$ cat config.mk
export PLATFORM = ihp-sg13g2
export DESIGN_NAME = mult_seq_flat
export DESIGN_NICKNAME = d
export VERILOG_FILES = /design/src/rtl/cpu_pkg.sv /design/src/rtl/mult_seq_if.sv /design/src/rtl/mult_step.sv /design/src/rtl/mult_seq.sv /design/src/flat_wrapper.sv
export SDC_FILE = /design/constraint.sdc
export NUM_CORES = 1
export LEC_CHECK = 0
export BUFFER_PORTS_ARGS = -buffer_cell sg13g2_buf_2
export CORE_MARGIN = 17
export CORE_UTILIZATION = 60
export DETAILED_ROUTE_END_ITERATION = 6
export HOLD_SLACK_MARGIN = 0.05
export PLACE_DENSITY = 0.85
export SYNTH_ARGS = -nofsm -noshare
export SYNTH_HDL_FRONTEND = slang
export SYNTH_SLANG_ARGS = --single-unit
$ cat constraint.sdc
create_clock -name clk -period 2.95 [get_ports clk]
set_input_delay 0.295 -clock clk [delete_from_list [all_inputs] [get_ports clk]]
set_output_delay 0.295 -clock clk [all_outputs]
set_load 0.01 [all_outputs]
$ cat src/rtl/cpu_pkg.sv
// Shared CPU datapath definitions: operand/product widths and the multiplier FSM state encoding.
// Latency: n/a (types and constants only).
// Backpressure: n/a. Imported by the multiplier, its interface and regC.
package cpu_pkg;

  localparam int DATA_W = 16;
  localparam int PROD_W = 2 * DATA_W;

  typedef enum logic [1:0] {
    IDLE = 2'd0,
    RUN  = 2'd1,
    DONE = 2'd2
  } state_t;

endpackage

$ cat src/rtl/mult_seq_if.sv
// Control-unit <-> multiplier bundle: start/operands in, product/loadC/busy out.
// Latency: n/a (wires only).
// Backpressure: the control unit (master) must hold off start while busy is high; starts seen while busy are dropped.
// Ports: start, opA, opB (master -> slave); product, loadC, busy (slave -> master).
interface mult_seq_if
  import cpu_pkg::*;
#(
  parameter int WIDTH = DATA_W
);

  logic                 start;
  logic [WIDTH-1:0]     opA;
  logic [WIDTH-1:0]     opB;
  logic [2*WIDTH-1:0]   product;
  logic                 loadC;
  logic                 busy;

  modport master (
    output start, opA, opB,
    input  product, loadC, busy
  );

  modport slave (
    input  start, opA, opB,
    output product, loadC, busy
  );

endinterface

$ cat src/rtl/mult_step.sv
// One multiply iteration: conditional add (or Booth add/sub) of the multiplicand into the high half, then a 1-bit right shift.
// Latency: purely combinational, zero cycles.
// Backpressure: none; the caller decides when to register the result.
// Ports: i_acc/i_mcand in, o_acc out; with MULT_SIGNED_EN defined also i_q/o_q (Booth q-1 bit).
module mult_step
  import cpu_pkg::*;
#(
  parameter int WIDTH = DATA_W
) (
  input  logic [2*WIDTH-1:0] i_acc,
  input  logic [WIDTH-1:0]   i_mcand,
`ifdef MULT_SIGNED_EN
  input  logic               i_q,
  output logic               o_q,
`endif
  output logic [2*WIDTH-1:0] o_acc
);

  logic [WIDTH-1:0] w_hi;
  logic [WIDTH-1:0] w_lo;
  // One extra bit so the carry (unsigned) or the true sign (Booth) survives the add.
  logic [WIDTH:0]   w_sum;

  assign w_hi = i_acc[2*WIDTH-1:WIDTH];
  assign w_lo = i_acc[WIDTH-1:0];

`ifdef MULT_SIGNED_EN
  logic [WIDTH:0] w_hi_x;
  logic [WIDTH:0] w_mc_x;

  assign w_hi_x = {w_hi[WIDTH-1], w_hi};
  assign w_mc_x = {i_mcand[WIDTH-1], i_mcand};

  always_comb begin
    w_sum = w_hi_x;
    case ({w_lo[0], i_q})
      2'b01:   w_sum = w_hi_x + w_mc_x;
      2'b10:   w_sum = w_hi_x - w_mc_x;
      default: w_sum = w_hi_x;
    endcase
  end

  assign o_q = w_lo[0];
`else
  always_comb begin
    w_sum = {1'b0, w_hi};
    if (w_lo[0]) begin
      w_sum = {1'b0, w_hi} + {1'b0, i_mcand};
    end
  end
`endif

  // {sum, lo} >> 1 keeping 2*WIDTH bits. sum[WIDTH] becomes the new MSB:
  // the carry when unsigned, the sign bit (arithmetic shift) under Booth.
  assign o_acc = {w_sum, w_lo[WIDTH-1:1]};

endmodule

$ cat src/rtl/mult_seq.sv
// Sequential shift-add multiplier feeding regC (product -> dataCin, loadC -> loadC); radix-2 Booth signed when MULT_SIGNED_EN is defined.
// Latency: WIDTH+1 edges from the accepting edge to the edge that raises loadC; starts may be spaced WIDTH+2 cycles apart.
// Backpressure: busy is high from accept until the result edge; start while busy is ignored, not queued.
// Ports: clk, rst (async active-high); bus (mult_seq_if.slave): start, opA, opB in; product, loadC, busy out.
module mult_seq
  import cpu_pkg::*;
#(
  parameter int WIDTH = DATA_W
) (
  input logic           clk,
  input logic           rst,
  mult_seq_if.slave     bus
);

  localparam int CNT_W = (WIDTH > 1) ? $clog2(WIDTH) : 1;

  state_t               r_state;
  logic [WIDTH-1:0]     r_mcand;
  logic [2*WIDTH-1:0]   r_acc;
  logic [CNT_W-1:0]     r_count;
  logic [2*WIDTH-1:0]   r_product;
  logic                 r_loadC;
  logic                 r_busy;
  logic [2*WIDTH-1:0]   w_acc_next;

`ifdef MULT_SIGNED_EN
  logic                 r_q;
  logic                 w_q_next;
`endif

  mult_step #(
    .WIDTH   (WIDTH)
  ) u_step (
    .i_acc   (r_acc),
    .i_mcand (r_mcand),
`ifdef MULT_SIGNED_EN
    .i_q     (r_q),
    .o_q     (w_q_next),
`endif
    .o_acc   (w_acc_next)
  );

  always_ff @(posedge clk or posedge rst) begin
    if (rst) begin
      r_state   <= IDLE;
      r_mcand   <= '0;
      r_acc     <= '0;
      r_count   <= '0;
      r_product <= '0;
      r_loadC   <= 1'b0;
      r_busy    <= 1'b0;
`ifdef MULT_SIGNED_EN
      r_q       <= 1'b0;
`endif
    end else begin
      r_loadC <= 1'b0;
      case (r_state)
        IDLE: begin
          if (bus.start) begin
            r_mcand <= bus.opA;
            r_acc   <= {{WIDTH{1'b0}}, bus.opB};
            r_count <= '0;
            r_busy  <= 1'b1;
            r_state <= RUN;
`ifdef MULT_SIGNED_EN
            r_q     <= 1'b0;
`endif
          end
        end
        RUN: begin
          r_acc   <= w_acc_next;
          r_count <= r_count + CNT_W'(1);
`ifdef MULT_SIGNED_EN
          r_q     <= w_q_next;
`endif
          // This edge performs the last of the WIDTH iterations.
          if (r_count == CNT_W'(WIDTH - 1)) begin
            r_state <= DONE;
          end
        end
        DONE: begin
          // product only moves here, so regC always samples a stable value.
          r_product <= r_acc;
          r_loadC   <= 1'b1;
          r_busy    <= 1'b0;
          r_state   <= IDLE;
        end
        default: begin
          r_busy  <= 1'b0;
          r_state <= IDLE;
        end
      endcase
    end
  end

  assign bus.product = r_product;
  assign bus.loadC   = r_loadC;
  assign bus.busy    = r_busy;

endmodule

$ cat src/flat_wrapper.sv
// flat-port wrapper written by rule: the top's interface ports become plain ports
module mult_seq_flat import cpu_pkg::*;
#(
  parameter int WIDTH = DATA_W
)
  (clk, rst, bus_start, bus_opA, bus_opB, bus_product, bus_loadC, bus_busy);
  mult_seq_if #(.WIDTH(WIDTH)) bus_i ();
  input logic clk;
  input logic rst;
  input wire logic [$bits(bus_i.start)-1:0] bus_start;
  input wire logic [$bits(bus_i.opA)-1:0] bus_opA;
  input wire logic [$bits(bus_i.opB)-1:0] bus_opB;
  output wire logic [$bits(bus_i.product)-1:0] bus_product;
  output wire logic [$bits(bus_i.loadC)-1:0] bus_loadC;
  output wire logic [$bits(bus_i.busy)-1:0] bus_busy;
  assign bus_i.start = bus_start;
  assign bus_i.opA = bus_opA;
  assign bus_i.opB = bus_opB;
  assign bus_product = bus_i.product;
  assign bus_loadC = bus_i.loadC;
  assign bus_busy = bus_i.busy;
  mult_seq #(.WIDTH(WIDTH)) u_core (.clk(clk), .rst(rst), .bus(bus_i));
endmodule
=== After elaboration in Yosys (flattened, before gate mapping) ===
Cells that the tools add are included.

* Register bits after elaboration: 88
* Input bits: 35
* Output and inout port bits: 34
* Word-level logic and storage cells: 32

* Add/subtract/negate cells: 2
* Equality and inequality tests: 5
* Mux-type cells: 11
* Bitwise gates (word level): 1
* Reduce and logical (&&, ||, !) cells: 6

{| class="wikitable"
|+ Operators with widths
! cell !! count
|-
| $pmux 32 s2 || 1
|-
| $mux 32 || 1
|-
| $add 16x16->17 || 1
|-
| $mux 17 || 1
|-
| $pmux 4 s2 || 1
|-
| $reduce_and 2->1 || 4
|-
| $add 4x1->4 const B || 1
|-
| $eq 4x4->1 const B || 1
|-
| $mux 2 || 2
|-
| $mux 4 || 1
|-
| $pmux 2 s2 || 1
|-
| $eq 2x1->1 const B || 1
|-
| $eq 2x2->1 const B || 1
|-
| $logic_not 2->1 || 1
|-
| $mux 1 || 2
|-
| $ne 2x1->1 const B || 1
|-
| $ne 2x2->1 const B || 1
|-
| $pmux 1 s2 || 1
|-
| $reduce_bool 2->1 || 1
|-
| $not 1->1 || 1
|}

=== Depth between registers and ports, before layout ===
Gate-level depths: netlist of run 1.

* Depth after elaboration: 3
* Gate-level depth with buffers: 15
* Gate-level depth less buffers: 11

=== Modules after synthesis ===
From an unflattened synthesis of run 1, not the netlist that was laid out.

* Cell total of the unflattened synthesis: 426
* Area, all modules: 8080.3 sq um

{| class="wikitable"
|+ By module, submodules not included
! module !! instances !! cells an instance !! area each (sq um) !! sequential area each (sq um)
|-
| mult_seq || 1 || 273 || 6574.5 || 4311.0
|-
| mult_step || 1 || 153 || 1505.8 || 0.0
|}

=== Least setup slack after synthesis of run 1 ===
Ideal clock, no wire load.

* Path kind: register to register
* Start point: reg u_core.r_acc[19]
* End point: reg u_core.r_acc[31]
* Library setup time: 0.126 ns
* Arrival: 1.775 ns
* Data required time: 2.824 ns
* Slack: 1.049 ns
* Cell stages (with the launch flop): 16
* Path buffers: 4
* Period minus slack after synthesis: 1.901 ns
* Cells stage by stage: dfrbpq_1 -> buf_16 -> or3_1 -> buf_1 -> nand3_1 -> a221oi_1 -> nor4_1 -> or4_2 -> nand4_1 -> a221oi_1 -> buf_2 -> a221oi_1 -> or3_1 -> buf_4 -> o21ai_1 -> nand3_1

* Word-level cells in the longest chain between the ends: 3

{| class="wikitable"
|+ Ends and longest elaborated chain
! item !! line !! RTL
|-
| from (decl) || mult_seq.sv:19 || <nowiki>logic [2*WIDTH-1:0] r_acc;</nowiki>
|-
| from (signal assigned) || mult_seq.sv:61 || <nowiki>r_acc <= {{WIDTH{1'b0}}, bus.opB};</nowiki>
|-
| from (signal assigned) || mult_seq.sv:71 || <nowiki>r_acc <= w_acc_next;</nowiki>
|-
| $add 16x16->17 || mult_step.sv:48 || <nowiki>w_sum = {1'b0, w_hi} + {1'b0, i_mcand};</nowiki>
|-
| $mux 17 || mult_step.sv:47 || <nowiki>if (w_lo[0]) begin</nowiki>
|-
| $pmux 32 s2 || mult_seq.sv:57 || <nowiki>case (r_state)</nowiki>
|}

Every way passes these cells.
A chain may end at the register's enable or synchronous reset.

=== Worst setup path after layout of run 1 ===
Ends and elaborated chain as after synthesis.

==> results of run 1 <==
-- per-layer routing --
metal,up-vias,track usage,part of all wire
Metal1,1792,-,-
Metal2,1546,0.219,0.51
Metal3,145,0.138,0.44
Metal4,6,0.00247,0.051
Metal5,-,0,0.0019
-- cell type report --
class	instances	area, sq um
clock buffers	17	392
clock inverters	8	43.5
fillers	583	4070
inverters	20	109
multi-input cells	308	3260
flip-flops and latches	88	4310
repair buffers	104	880
-- through the flow --
stage / cell area (sq um) / hold slack (ns)
2_1_floorplan: 8040 / 0.271
3_3_place_gp: 8560 / 0.275
3_5_place_dp: 8560 / 0.281
4_1_cts: 8990 / 0.105
5_1_grt: 8990 / 0.0865
6_report: 8990 / 0.120
-- worst min-delay path, cell delays in order --
cell and delay, ns:
buf_2 0.06, nand2_1 0.03, o21ai_1 0.04
-- kinds of logic after synthesis --
family	count (synthesis)	share of synthesized area
simple gates	150	0.160
compound gates	95	0.115
flops	88	0.536
buf+inv	58	0.0583
mux	37	0.0835
xor+xnor	26	0.0470
-- sequential cells by signal, indices dropped and copies added, names as in the netlist --
register / cells
u_core.bus.loadC: 1
u_core.r_mcand: 16
u_core.r_acc: 32
u_core.r_count: 4
u_core.r_state: 2
u_core.bus.product: 32
u_core.bus.busy: 1
-- cells in the mapped netlist, types with 2 or more instances --
master    count  area (sq um)
nand4_1       8          87.1
or2_1         3          27.2
o21ai_1      55           499
nand3b_1      2          25.4
or4_1         2          29.0
inv_1        20           109
or3_1         4          50.8
a22oi_1       6          65.1
buf_1        29           210
nand2_1      65           472
a21o_1        4          50.8
xor2_1        8           116
nor3_1        8          72.6
xnor2_1      18           261
nor2_1       24           174
a221oi_1      7           102
a21oi_1      23           209
and3_1        2          25.4
and2_1       18           163
buf_2         4          36.3
buf_4         3          43.5
nand3_1       9          81.6
nor4_1        2          21.8
dfrbpq_1     88          4310
mux2_1       37           671
-- how the worst max path moves through the flow --
stage,from,end,slack [ns],cells past startpoint
global placement,u_core.r_acc[17],u_core.r_acc[31],0.89,11
floorplan,rst,u_core.bus.busy,0.93,1
global route,u_core.r_acc[19],u_core.r_acc[31],0.51,10
detailed placement,u_core.r_acc[19],u_core.r_acc[31],0.78,10
CTS,u_core.r_acc[19],u_core.r_acc[31],0.77,10
finish,u_core.r_acc[19],u_core.r_acc[31],0.71,10
-- power breakdown --
part	internal [uW]	switching, uW
Sequential	2400	327
Clock	417	298
Combinational	732	797
==> impl_results.md, run 1 <==
- Iteration-0 DRC Markers: 253
- Synth Register Bits: 88
- RSZ-0062 raised after global routing: false
- Post-CTS setup buffers: 0
- Worst setup SP type: flip-flop
- Inserted Diodes: 0
- Clock root buffer: buf_4
- Area added between synthesis and finish: 11.9%
- Worst slack, placed: 0.784 ns
- Pwr dens: 553 nW/um^2
- Hold EP: u_core.r_mcand[7]
- Seq/Total Area, Yosys: 0.536
- Worst Hold Depth: 3
- Ys flop type: dfrbpq_1
- Routed wl Metal4: 703 um
- Slowest Stage Delay on Critical Path: 0.33 ns
- Hold Path Origin: bus_opA[7]
- Setup_tns: 0 ns
- Cts hold-fix bufs: 0
- Fin worst setup slack: 0.715 ns
- Rows: 30
- Synthesized area: 8040 sq um
- Syn_area_per_cell: 17.7 sq um
- Residual DRC: 0
- Crit path kind: flip-flop to flip-flop
- Hold Fails Final Rpt: 0
- WL per Instance: 25.4 um
- GRT overflow: 0
- Commonest non-fill, non-tap cell in the layout: dfrbpq_1
- Worst-path cell chain: o21ai_1, a221oi_1, nor4_1, or4_2, nand4_1, a221oi_1, a221oi_1, or3_1, o21ai_1, nand3_1
- Crit share post-route: 0.758
- Clock slew at the register clock pins of the worst setup and hold paths: 0.04 ns
- Core area: 13100 sq um
- Commonest non-fill, non-tap cells in the layout: 88 x dfrbpq_1, 69 x buf_2, 65 x nand2_1
- Antenna Violating Nets Remaining: 0
- Static Leak: 0.315 uW
- Die width: 150 um
- Reg2Reg Depth: 10
- Antenna violations before repair: 0
- Max cap viols: 0
- VDD IR max: 6.10 mV
- Crit Path Max Fanout: 8
- Clock skew: 0.0108 ns
- Buf/Inv on CP: 0
- Status: finished with violations
- Num Clock Sinks: 88
- Most common cell on crit path: a221oi_1
- Via Count: 3489
- Port Buffer Count: 68
- Req. time, crit path: 3.16 ns
- FF-to-FF Start: u_core.r_acc[19]
- Worst path slowest cell: a221oi_1
- DRT Pass-1 Iters: 4
- Inserted Clock Buffers: 17
- Synth Instances: 454
- GPL Wtd Cong: 0.483
- Full die area: 22400 sq um
- Setup violations, final: 0
- First-pass GRT wire length: 22500 um
- Vias in the first global route: 3583
- Finished Core Util: 0.688
- Worst r2r dst: u_core.r_acc[31]
- GR Util All Layers: 0.0875
- DRT Metal2 WL: 7010 um
- Yosys Warn Count: 1
- CP top delay family: compound AO/OA/AOI/OAI gates
- Slew @ Worst Pin: 0.450 ns
- Final wirelength: 13800 um
- Resized Gates After CTS: 0
- Clock Latency Late Sink: 0.34 ns
- Die height: 150 um
- Layout Nets: 574
- Non-Filler Instances: 545
- I/O Pins: 69
- Reg2reg setup slack: 0.71 ns
- Net Count, Synth: 489
- Worst relative slew slack: 0.820
- Arr. time, crit path: 2.45 ns
- CTS tree: done
- Fraction of layout cells with a size suffix above 1: 0.163
- H-Tree Depth: 4
- CP Capture Type: flip-flop
- Metal3 Routed Length: 6090 um
- Worst hold path type: input pin to flip-flop
- DR vias/cell: 6.40
- Failing checks: fanout limit
- Max Freq: 0.447 GHz
- Clock Path Buffers: 2
- Initial Utilization: 0.615
- Max-fanout violation count: 1
- Post-DP HPWL: 10800 um
- # Taps: 0
- Largest net degree at the start of global routing: 17
- Post-route minimum period: 2.24 ns
- Power Total: 4970 uW
- Synth unique cells: 30
- Fin. max-slew vios: 0
- Placed Cells: 520
Note: power is estimated with default switching activity, not from simulation.
==> inputs of run 2 (changes only) <==
Settings changed: CORE_UTILIZATION 60 to 57, PLACE_DENSITY 0.85 to 0.82.
Clock period 2.95 ns to 2.32 ns, I/O delays scaled along.
==> impl_results.md, run 2 (same netlist as run 1, synthesis figures left out) <==
- Status: finished with violations
- Failing checks: fanout limit
- Clock root buffer: buf_4
- Crit path kind: flip-flop to flip-flop
- CTS tree: done
- FF-to-FF Start: u_core.r_acc[19]
- DR vias/cell: 6.38 (-0.36%)
- Setup violations, final: 0 (unchanged)
- Antenna Violating Nets Remaining: 0 (unchanged)
- Port Buffer Count: 68 (unchanged)
- Via Count: 3534 (+1.3%)
- Fin. max-slew vios: 0 (unchanged)
- Worst r2r dst: u_core.r_acc[29]
- Fin worst setup slack: 0.145 ns (-0.570 ns)
- Slowest Stage Delay on Critical Path: 0.29 ns (-0.04 ns)
- Largest net degree at the start of global routing: 17 (unchanged)
- Clock Path Buffers: 2 (unchanged)
- Worst-path cell chain: a22oi_1, and2_1, a221oi_1, nor4_1, or4_2, nand4_1, a221oi_1, buf_1, o21ai_1, nand2_1, a21oi_1, or4_1
- Reg2reg setup slack: 0.15 ns (-0.57 ns)
- Max Freq: 0.460 GHz (+2.8%)
- Clock Latency Late Sink: 0.33 ns (about the same)
- Iteration-0 DRC Markers: 302 (+19%)
- H-Tree Depth: 4 (unchanged)
- Routed wl Metal4: 694 um (-1.3%)
- Worst hold path type: input pin to flip-flop
- Clock skew: 0.00413 ns (-0.00669 ns)
- Reg2Reg Depth: 12 (+2)
- Inserted Diodes: 0 (unchanged)
- Worst relative slew slack: 0.821 (+0.00106)
- Worst setup path startpoint: u_core.r_acc[19]
- Fraction of layout cells with a size suffix above 1: 0.162 (-0.000848)
- DRT Pass-1 Iters: 4 (unchanged)
- Crit Path Max Fanout: 8 (unchanged)
- Area post-placement: 8560 sq um (unchanged)
- GR Util All Layers: 0.0845 (-0.00301)
- Initial Utilization: 0.600 (-0.0150)
- Max cap viols: 0 (unchanged)
- WL per Instance: 25.3 um (-0.42%)
- CP endpoint: u_core.r_acc[29]
- Sw power: 1810 uW (+27%)
- DRT Metal2 WL: 7170 um (+2.3%)
- # Taps: 0 (unchanged)
- Worst slack, placed: 0.133 ns (-0.651 ns)
- Switching Share: 0.285 (-0.00137)
- Full die area: 23300 sq um (+4.1%)
- Rows: 30 (unchanged)
- Final instance area: 9100 sq um (+1.3%)
- Max-fanout violation count: 1 (unchanged)
- Clock slew at the register clock pins of the worst setup and hold paths: 0.04 ns (about the same)
- Num Clock Sinks: 88 (unchanged)
- First-pass GRT wire length: 22800 um (+1.3%)
- Seq pwr share: 0.546 (-0.003)
- Inserted Clock Buffers: 17 (unchanged)
- Buf/Inv on CP: 1 (+1)
- RSZ-0062 raised after global routing: false
- Crit share post-route: 0.937 (+0.180)
- Commonest non-fill, non-tap cell in the layout: dfrbpq_1
- Core area: 13400 sq um (+2.5%)
- Internal power: 4540 uW (+28%)
- Slew @ Worst Pin: 0.448 ns (-0.00265 ns)
- Worst setup SP type: flip-flop
- Req. time, crit path: 2.54 ns (-0.62 ns)
- Resized Gates After CTS: 0 (unchanged)
- Combinational Power Share: 0.311 (+0.003)
- CP top delay family: simple AND/OR/NAND/NOR gates
- Post-DP HPWL: 10700 um (-0.52%)
- CP Capture Type: flip-flop
- Final wirelength: 14000 um (+1.2%)
- Residual DRC: 0 (unchanged)
- Area added between synthesis and finish: 13.3%
- Commonest non-fill, non-tap cells in the layout: 88 x dfrbpq_1, 70 x buf_2, 65 x nand2_1
- Metal3 Routed Length: 6080 um (-0.15%)
- Static Leak: 0.325 uW (+3.4%)
- Hold Fails Final Rpt: 0 (unchanged)
- Die width: 153 um (+2.0%)
- VDD IR max: 9.91 mV (+63%)
- Most common cell on crit path: a221oi_1
- Pwr dens: 697 nW/um^2 (+26%)
- I/O Pins: 69 (unchanged)
- Arr. time, crit path: 2.39 ns (-0.06 ns)
- Post-route minimum period: 2.17 ns (-0.0603 ns)
- Setup_tns: 0 ns (unchanged)
- GRT overflow: 0 (unchanged)
- Worst path slowest cell: a221oi_1
- Clock power frac: 0.144 (about the same)
- Vias in the first global route: 3545 (-1.1%)
- Antenna violations before repair: 0 (unchanged)
- WP depth: 12 (+2)
- Hold WS: 0.0875 ns (-0.0329 ns)
- Die height: 153 um (+2.0%)
- Power Total: 6350 uW (+28%)
- GPL Wtd Cong: 0.475 (-1.6%)
- Layout Nets: 583 (+1.6%)
-- run 2: cell types whose count changed in the layout (fill, tap and decap cells not counted) --
cell,before,now
buf_2,69,70
buf_1,35,38
dlygate4sd3_1,0,5
-- run 2: worst min path at each step --
| stage | endpoint | slack, ns | from | cells past startpoint |
|---|---|---|---|---|
| after global routing | u_core.r_mcand[8] | 0.06 | bus_opA[8] | 2 |
| after floorplan | u_core.r_acc[10] | 0.27 | u_core.r_acc[10] | 2 |
| after detailed placement | u_core.bus.product[28] | 0.28 | u_core.bus.product[28] | 2 |
| after CTS | u_core.r_mcand[4] | 0.05 | bus_opA[4] | 3 |
| final | u_core.r_mcand[8] | 0.09 | bus_opA[8] | 2 |
| after global placement | u_core.bus.product[30] | 0.27 | u_core.bus.product[30] | 2 |
-- run 2: cell type report --
cell class / count / area [sq um]
Clock buffer: 17 / 392
Clock inverter: 8 / 43.5
Fill cell: 632 / 4290
Inverter: 20 / 109
Multi-Input combinational cell: 308 / 3260
Sequential cell: 88 / 4310
Timing Repair Buffer: 113 / 992
-- run 2: power groups by stage --
stage	registers [uW]	logic, uW	clock network [uW]
5_1_grt	3540	2210	984
4_1_cts	3470	1940	924
3_5_place_dp	3490	1920	0
6_report	3460	1970	911
2_1_floorplan	3350	1580	0
3_3_place_gp	3450	1840	0
-- run 2: routing by layer --
layer	vias to the layer above	global-route usage	share of wire
Metal5	-	0	0.0036
Metal4	5	0	0.050
Metal3	145	0.131	0.43
Metal2	1577	0.217	0.51
Metal1	1807	-	-
-- run 2: metrics by stage --
step           std cells   util
3_3_place_gp         520  0.639
3_5_place_dp         520  0.639
2_1_floorplan        454      -
6_report             554  0.680
5_1_grt              554  0.680
4_1_cts              548  0.675
-- run 2: what timing repair did --
item	4_1_cts	5_1_grt
setup buffers	0	4
hold endpoints to repair	3	2
hold buffers	3	2
endpoints found under the setup margin	0	4
==> inputs of run 3 (changes only) <==
Settings changed: BUFFER_PORTS_ARGS -buffer_cell sg13g2_buf_2 to -buffer_cell sg13g2_buf_4.
==> impl_results.md, run 3 (same netlist as run 1, synthesis figures left out) <==
- Clock root buffer: buf_4
- RSZ-0062 raised after global routing: false
- Hold Fails Final Rpt: 0 (unchanged)
- Layout Nets: 591 (+1.4%)
- Non-Filler Instances: 562 (+1.4%)
- Full die area: 23300 sq um (unchanged)
- GPL Wtd Cong: 0.477 (+0.51%)
- Clock skew: 0.00447 ns (+0.000343 ns)
- DRT Pass-1 Iters: 4 (unchanged)
- Req. time, crit path: 2.54 ns (about the same)
- Clock Latency Late Sink: 0.34 ns (about the same)
- Static Leak: 0.315 uW (-3.1%)
- GR Util All Layers: 0.0878 (+0.00322)
- Slowest Stage Delay on Critical Path: 0.28 ns (about the same)
- Die height: 153 um (unchanged)
- Buf/Inv on CP: 0 (-1)
- Vias in the first global route: 3603 (+1.6%)
- Post-route minimum period: 2.15 ns (-0.0222 ns)
- I/O Pins: 69 (unchanged)
- Antenna violations before repair: 0 (unchanged)
- WL per Instance: 25.8 um (+2.0%)
- Worst setup SP type: flip-flop
- Final wirelength: 14500 um (+3.5%)
- Status: finished with violations
- Residual DRC: 0 (unchanged)
- Crit path kind: flip-flop to flip-flop
- Clock Path Buffers: 2 (unchanged)
- Slew @ Worst Pin: 0.273 ns (-0.175 ns)
- Inserted Clock Buffers: 17 (unchanged)
- H-Tree Depth: 4 (unchanged)
- Rows: 30 (unchanged)
- Commonest non-fill, non-tap cells in the layout: 88 x dfrbpq_1, 69 x buf_4, 65 x nand2_1
- Most common cell on crit path: a221oi_1
- Worst hold path type: input pin to flip-flop
- Placed Cells: 528 (+1.5%)
- Worst relative slew slack: 0.891 (+0.0697)
- Via Count: 3523 (-0.31%)
- Arr. time, crit path: 2.37 ns (-0.02 ns)
- CTS tree: done
- Fraction of layout cells with a size suffix above 1: 0.158 (-0.00409)
- Die width: 153 um (unchanged)
- Inserted Diodes: 0 (unchanged)
- Area added between synthesis and finish: 18.7%
- Setup violations, final: 0 (unchanged)
- Core area: 13400 sq um (unchanged)
- Pwr dens: 681 nW/um^2 (-2.3%)
- Fill cells: 566 (-10%)
- First-pass GRT wire length: 23500 um (+3.3%)
- Clock slew at the register clock pins of the worst setup and hold paths: 0.04 ns (about the same)
- GRT overflow: 0 (unchanged)
- Fin. max-slew vios: 0 (unchanged)
- Commonest non-fill, non-tap cell in the layout: dfrbpq_1
- CP top delay family: compound AO/OA/AOI/OAI gates
- Setup_tns: 0 ns (unchanged)
- Crit Path Max Fanout: 8 (unchanged)
- Resized Gates After CTS: 0 (unchanged)
- CP Capture Type: flip-flop
- Failing checks: fanout limit
- Worst-path cell chain: o21ai_1, a221oi_1, nor4_1, or4_2, nand4_1, a221oi_1, a221oi_1, or3_1, o21ai_1, nand3_1
- Max cap viols: 0 (unchanged)
- Port Buffer Count: 68 (unchanged)
- Iteration-0 DRC Markers: 274 (-9.3%)
- Worst path slowest cell: a221oi_1
- Largest net degree at the start of global routing: 17 (unchanged)
- Max-fanout violation count: 1 (unchanged)
- # Taps: 0 (unchanged)
- Crit share post-route: 0.928 (-0.00955)
- Antenna Violating Nets Remaining: 0 (unchanged)
- Max Freq: 0.465 GHz (+1.0%)
- Num Clock Sinks: 88 (unchanged)
- DR vias/cell: 6.27 (-1.7%)
- Initial Utilization: 0.600 (unchanged)
- Post-DP HPWL: 11000 um (+3.0%)
- VDD IR max: 7.83 mV (-21%)
==> run 3: what timing repair did <==
action / in CTS / in global routing
setup buffers: 0 / 3
setup endpoints to repair: 0 / 3
hold buffers: 5 / 1
endpoints found under the hold margin: 5 / 1
==> run 3: area by class of cell <==
class,count,area [sq um],area share
clock inverters,8,43.5,0.00456
multi-input cells,308,3260,0.341
clock buffers,17,392,0.0411
inverters,20,109,0.0114
repair buffers,121,1430,0.150
flip-flops and latches,88,4310,0.452
==> run 3: power breakdown <==
group	total [uW]	internal [uW]	switching (uW)
Sequential	3470	3050	422
Clock	922	531	391
Combinational	2100	1070	1030
Total	6500	4650	1840
==> run 3: through the flow <==
| step | power (uW) | util | hold slack, ns | setup slack, ns | area [sq um] |
|---|---|---|---|---|---|
| 3_5_place_dp | 5550 | 0.671 | 0.280 | 0.0811 | 8980 |
| 2_1_floorplan | 4930 | - | 0.271 | 0.359 | 8040 |
| 5_1_grt | 6870 | 0.712 | 0.0505 | 0.0183 | 9540 |
| 4_1_cts | 6490 | 0.710 | 0.0673 | 0.0621 | 9500 |
| 6_report | 6500 | 0.712 | 0.0818 | 0.167 | 9540 |
| 3_3_place_gp | 5410 | 0.671 | 0.276 | 0.245 | 8980 |
==> run 3: worst paths after layout <==
check | from | endpoint | slack, ns | cells past startpoint
worst max-delay path | u_core.r_acc[19] | u_core.r_acc[31] | 0.17 | 10
min in group asynchronous | rst | u_core.bus.product[19] | 0.34 | 3
max in group asynchronous | rst | u_core.bus.product[26] | 1.47 | 5
worst max register to register | u_core.r_acc[19] | u_core.r_acc[31] | 0.17 | 10
worst min register to register | u_core.bus.product[30] | u_core.bus.product[30] | 0.29 | 2
worst min-delay path | bus_opA[8] | u_core.r_mcand[8] | 0.08 | 2
==> run 3: metal layers <==
layer   global-route usage  routed length, um  vias up
Metal3               0.129               6280      105
Metal1                   -                  -     1822
Metal2               0.234               7520     1596
Metal4                   0                679        0
Metal5                   0                  0        -
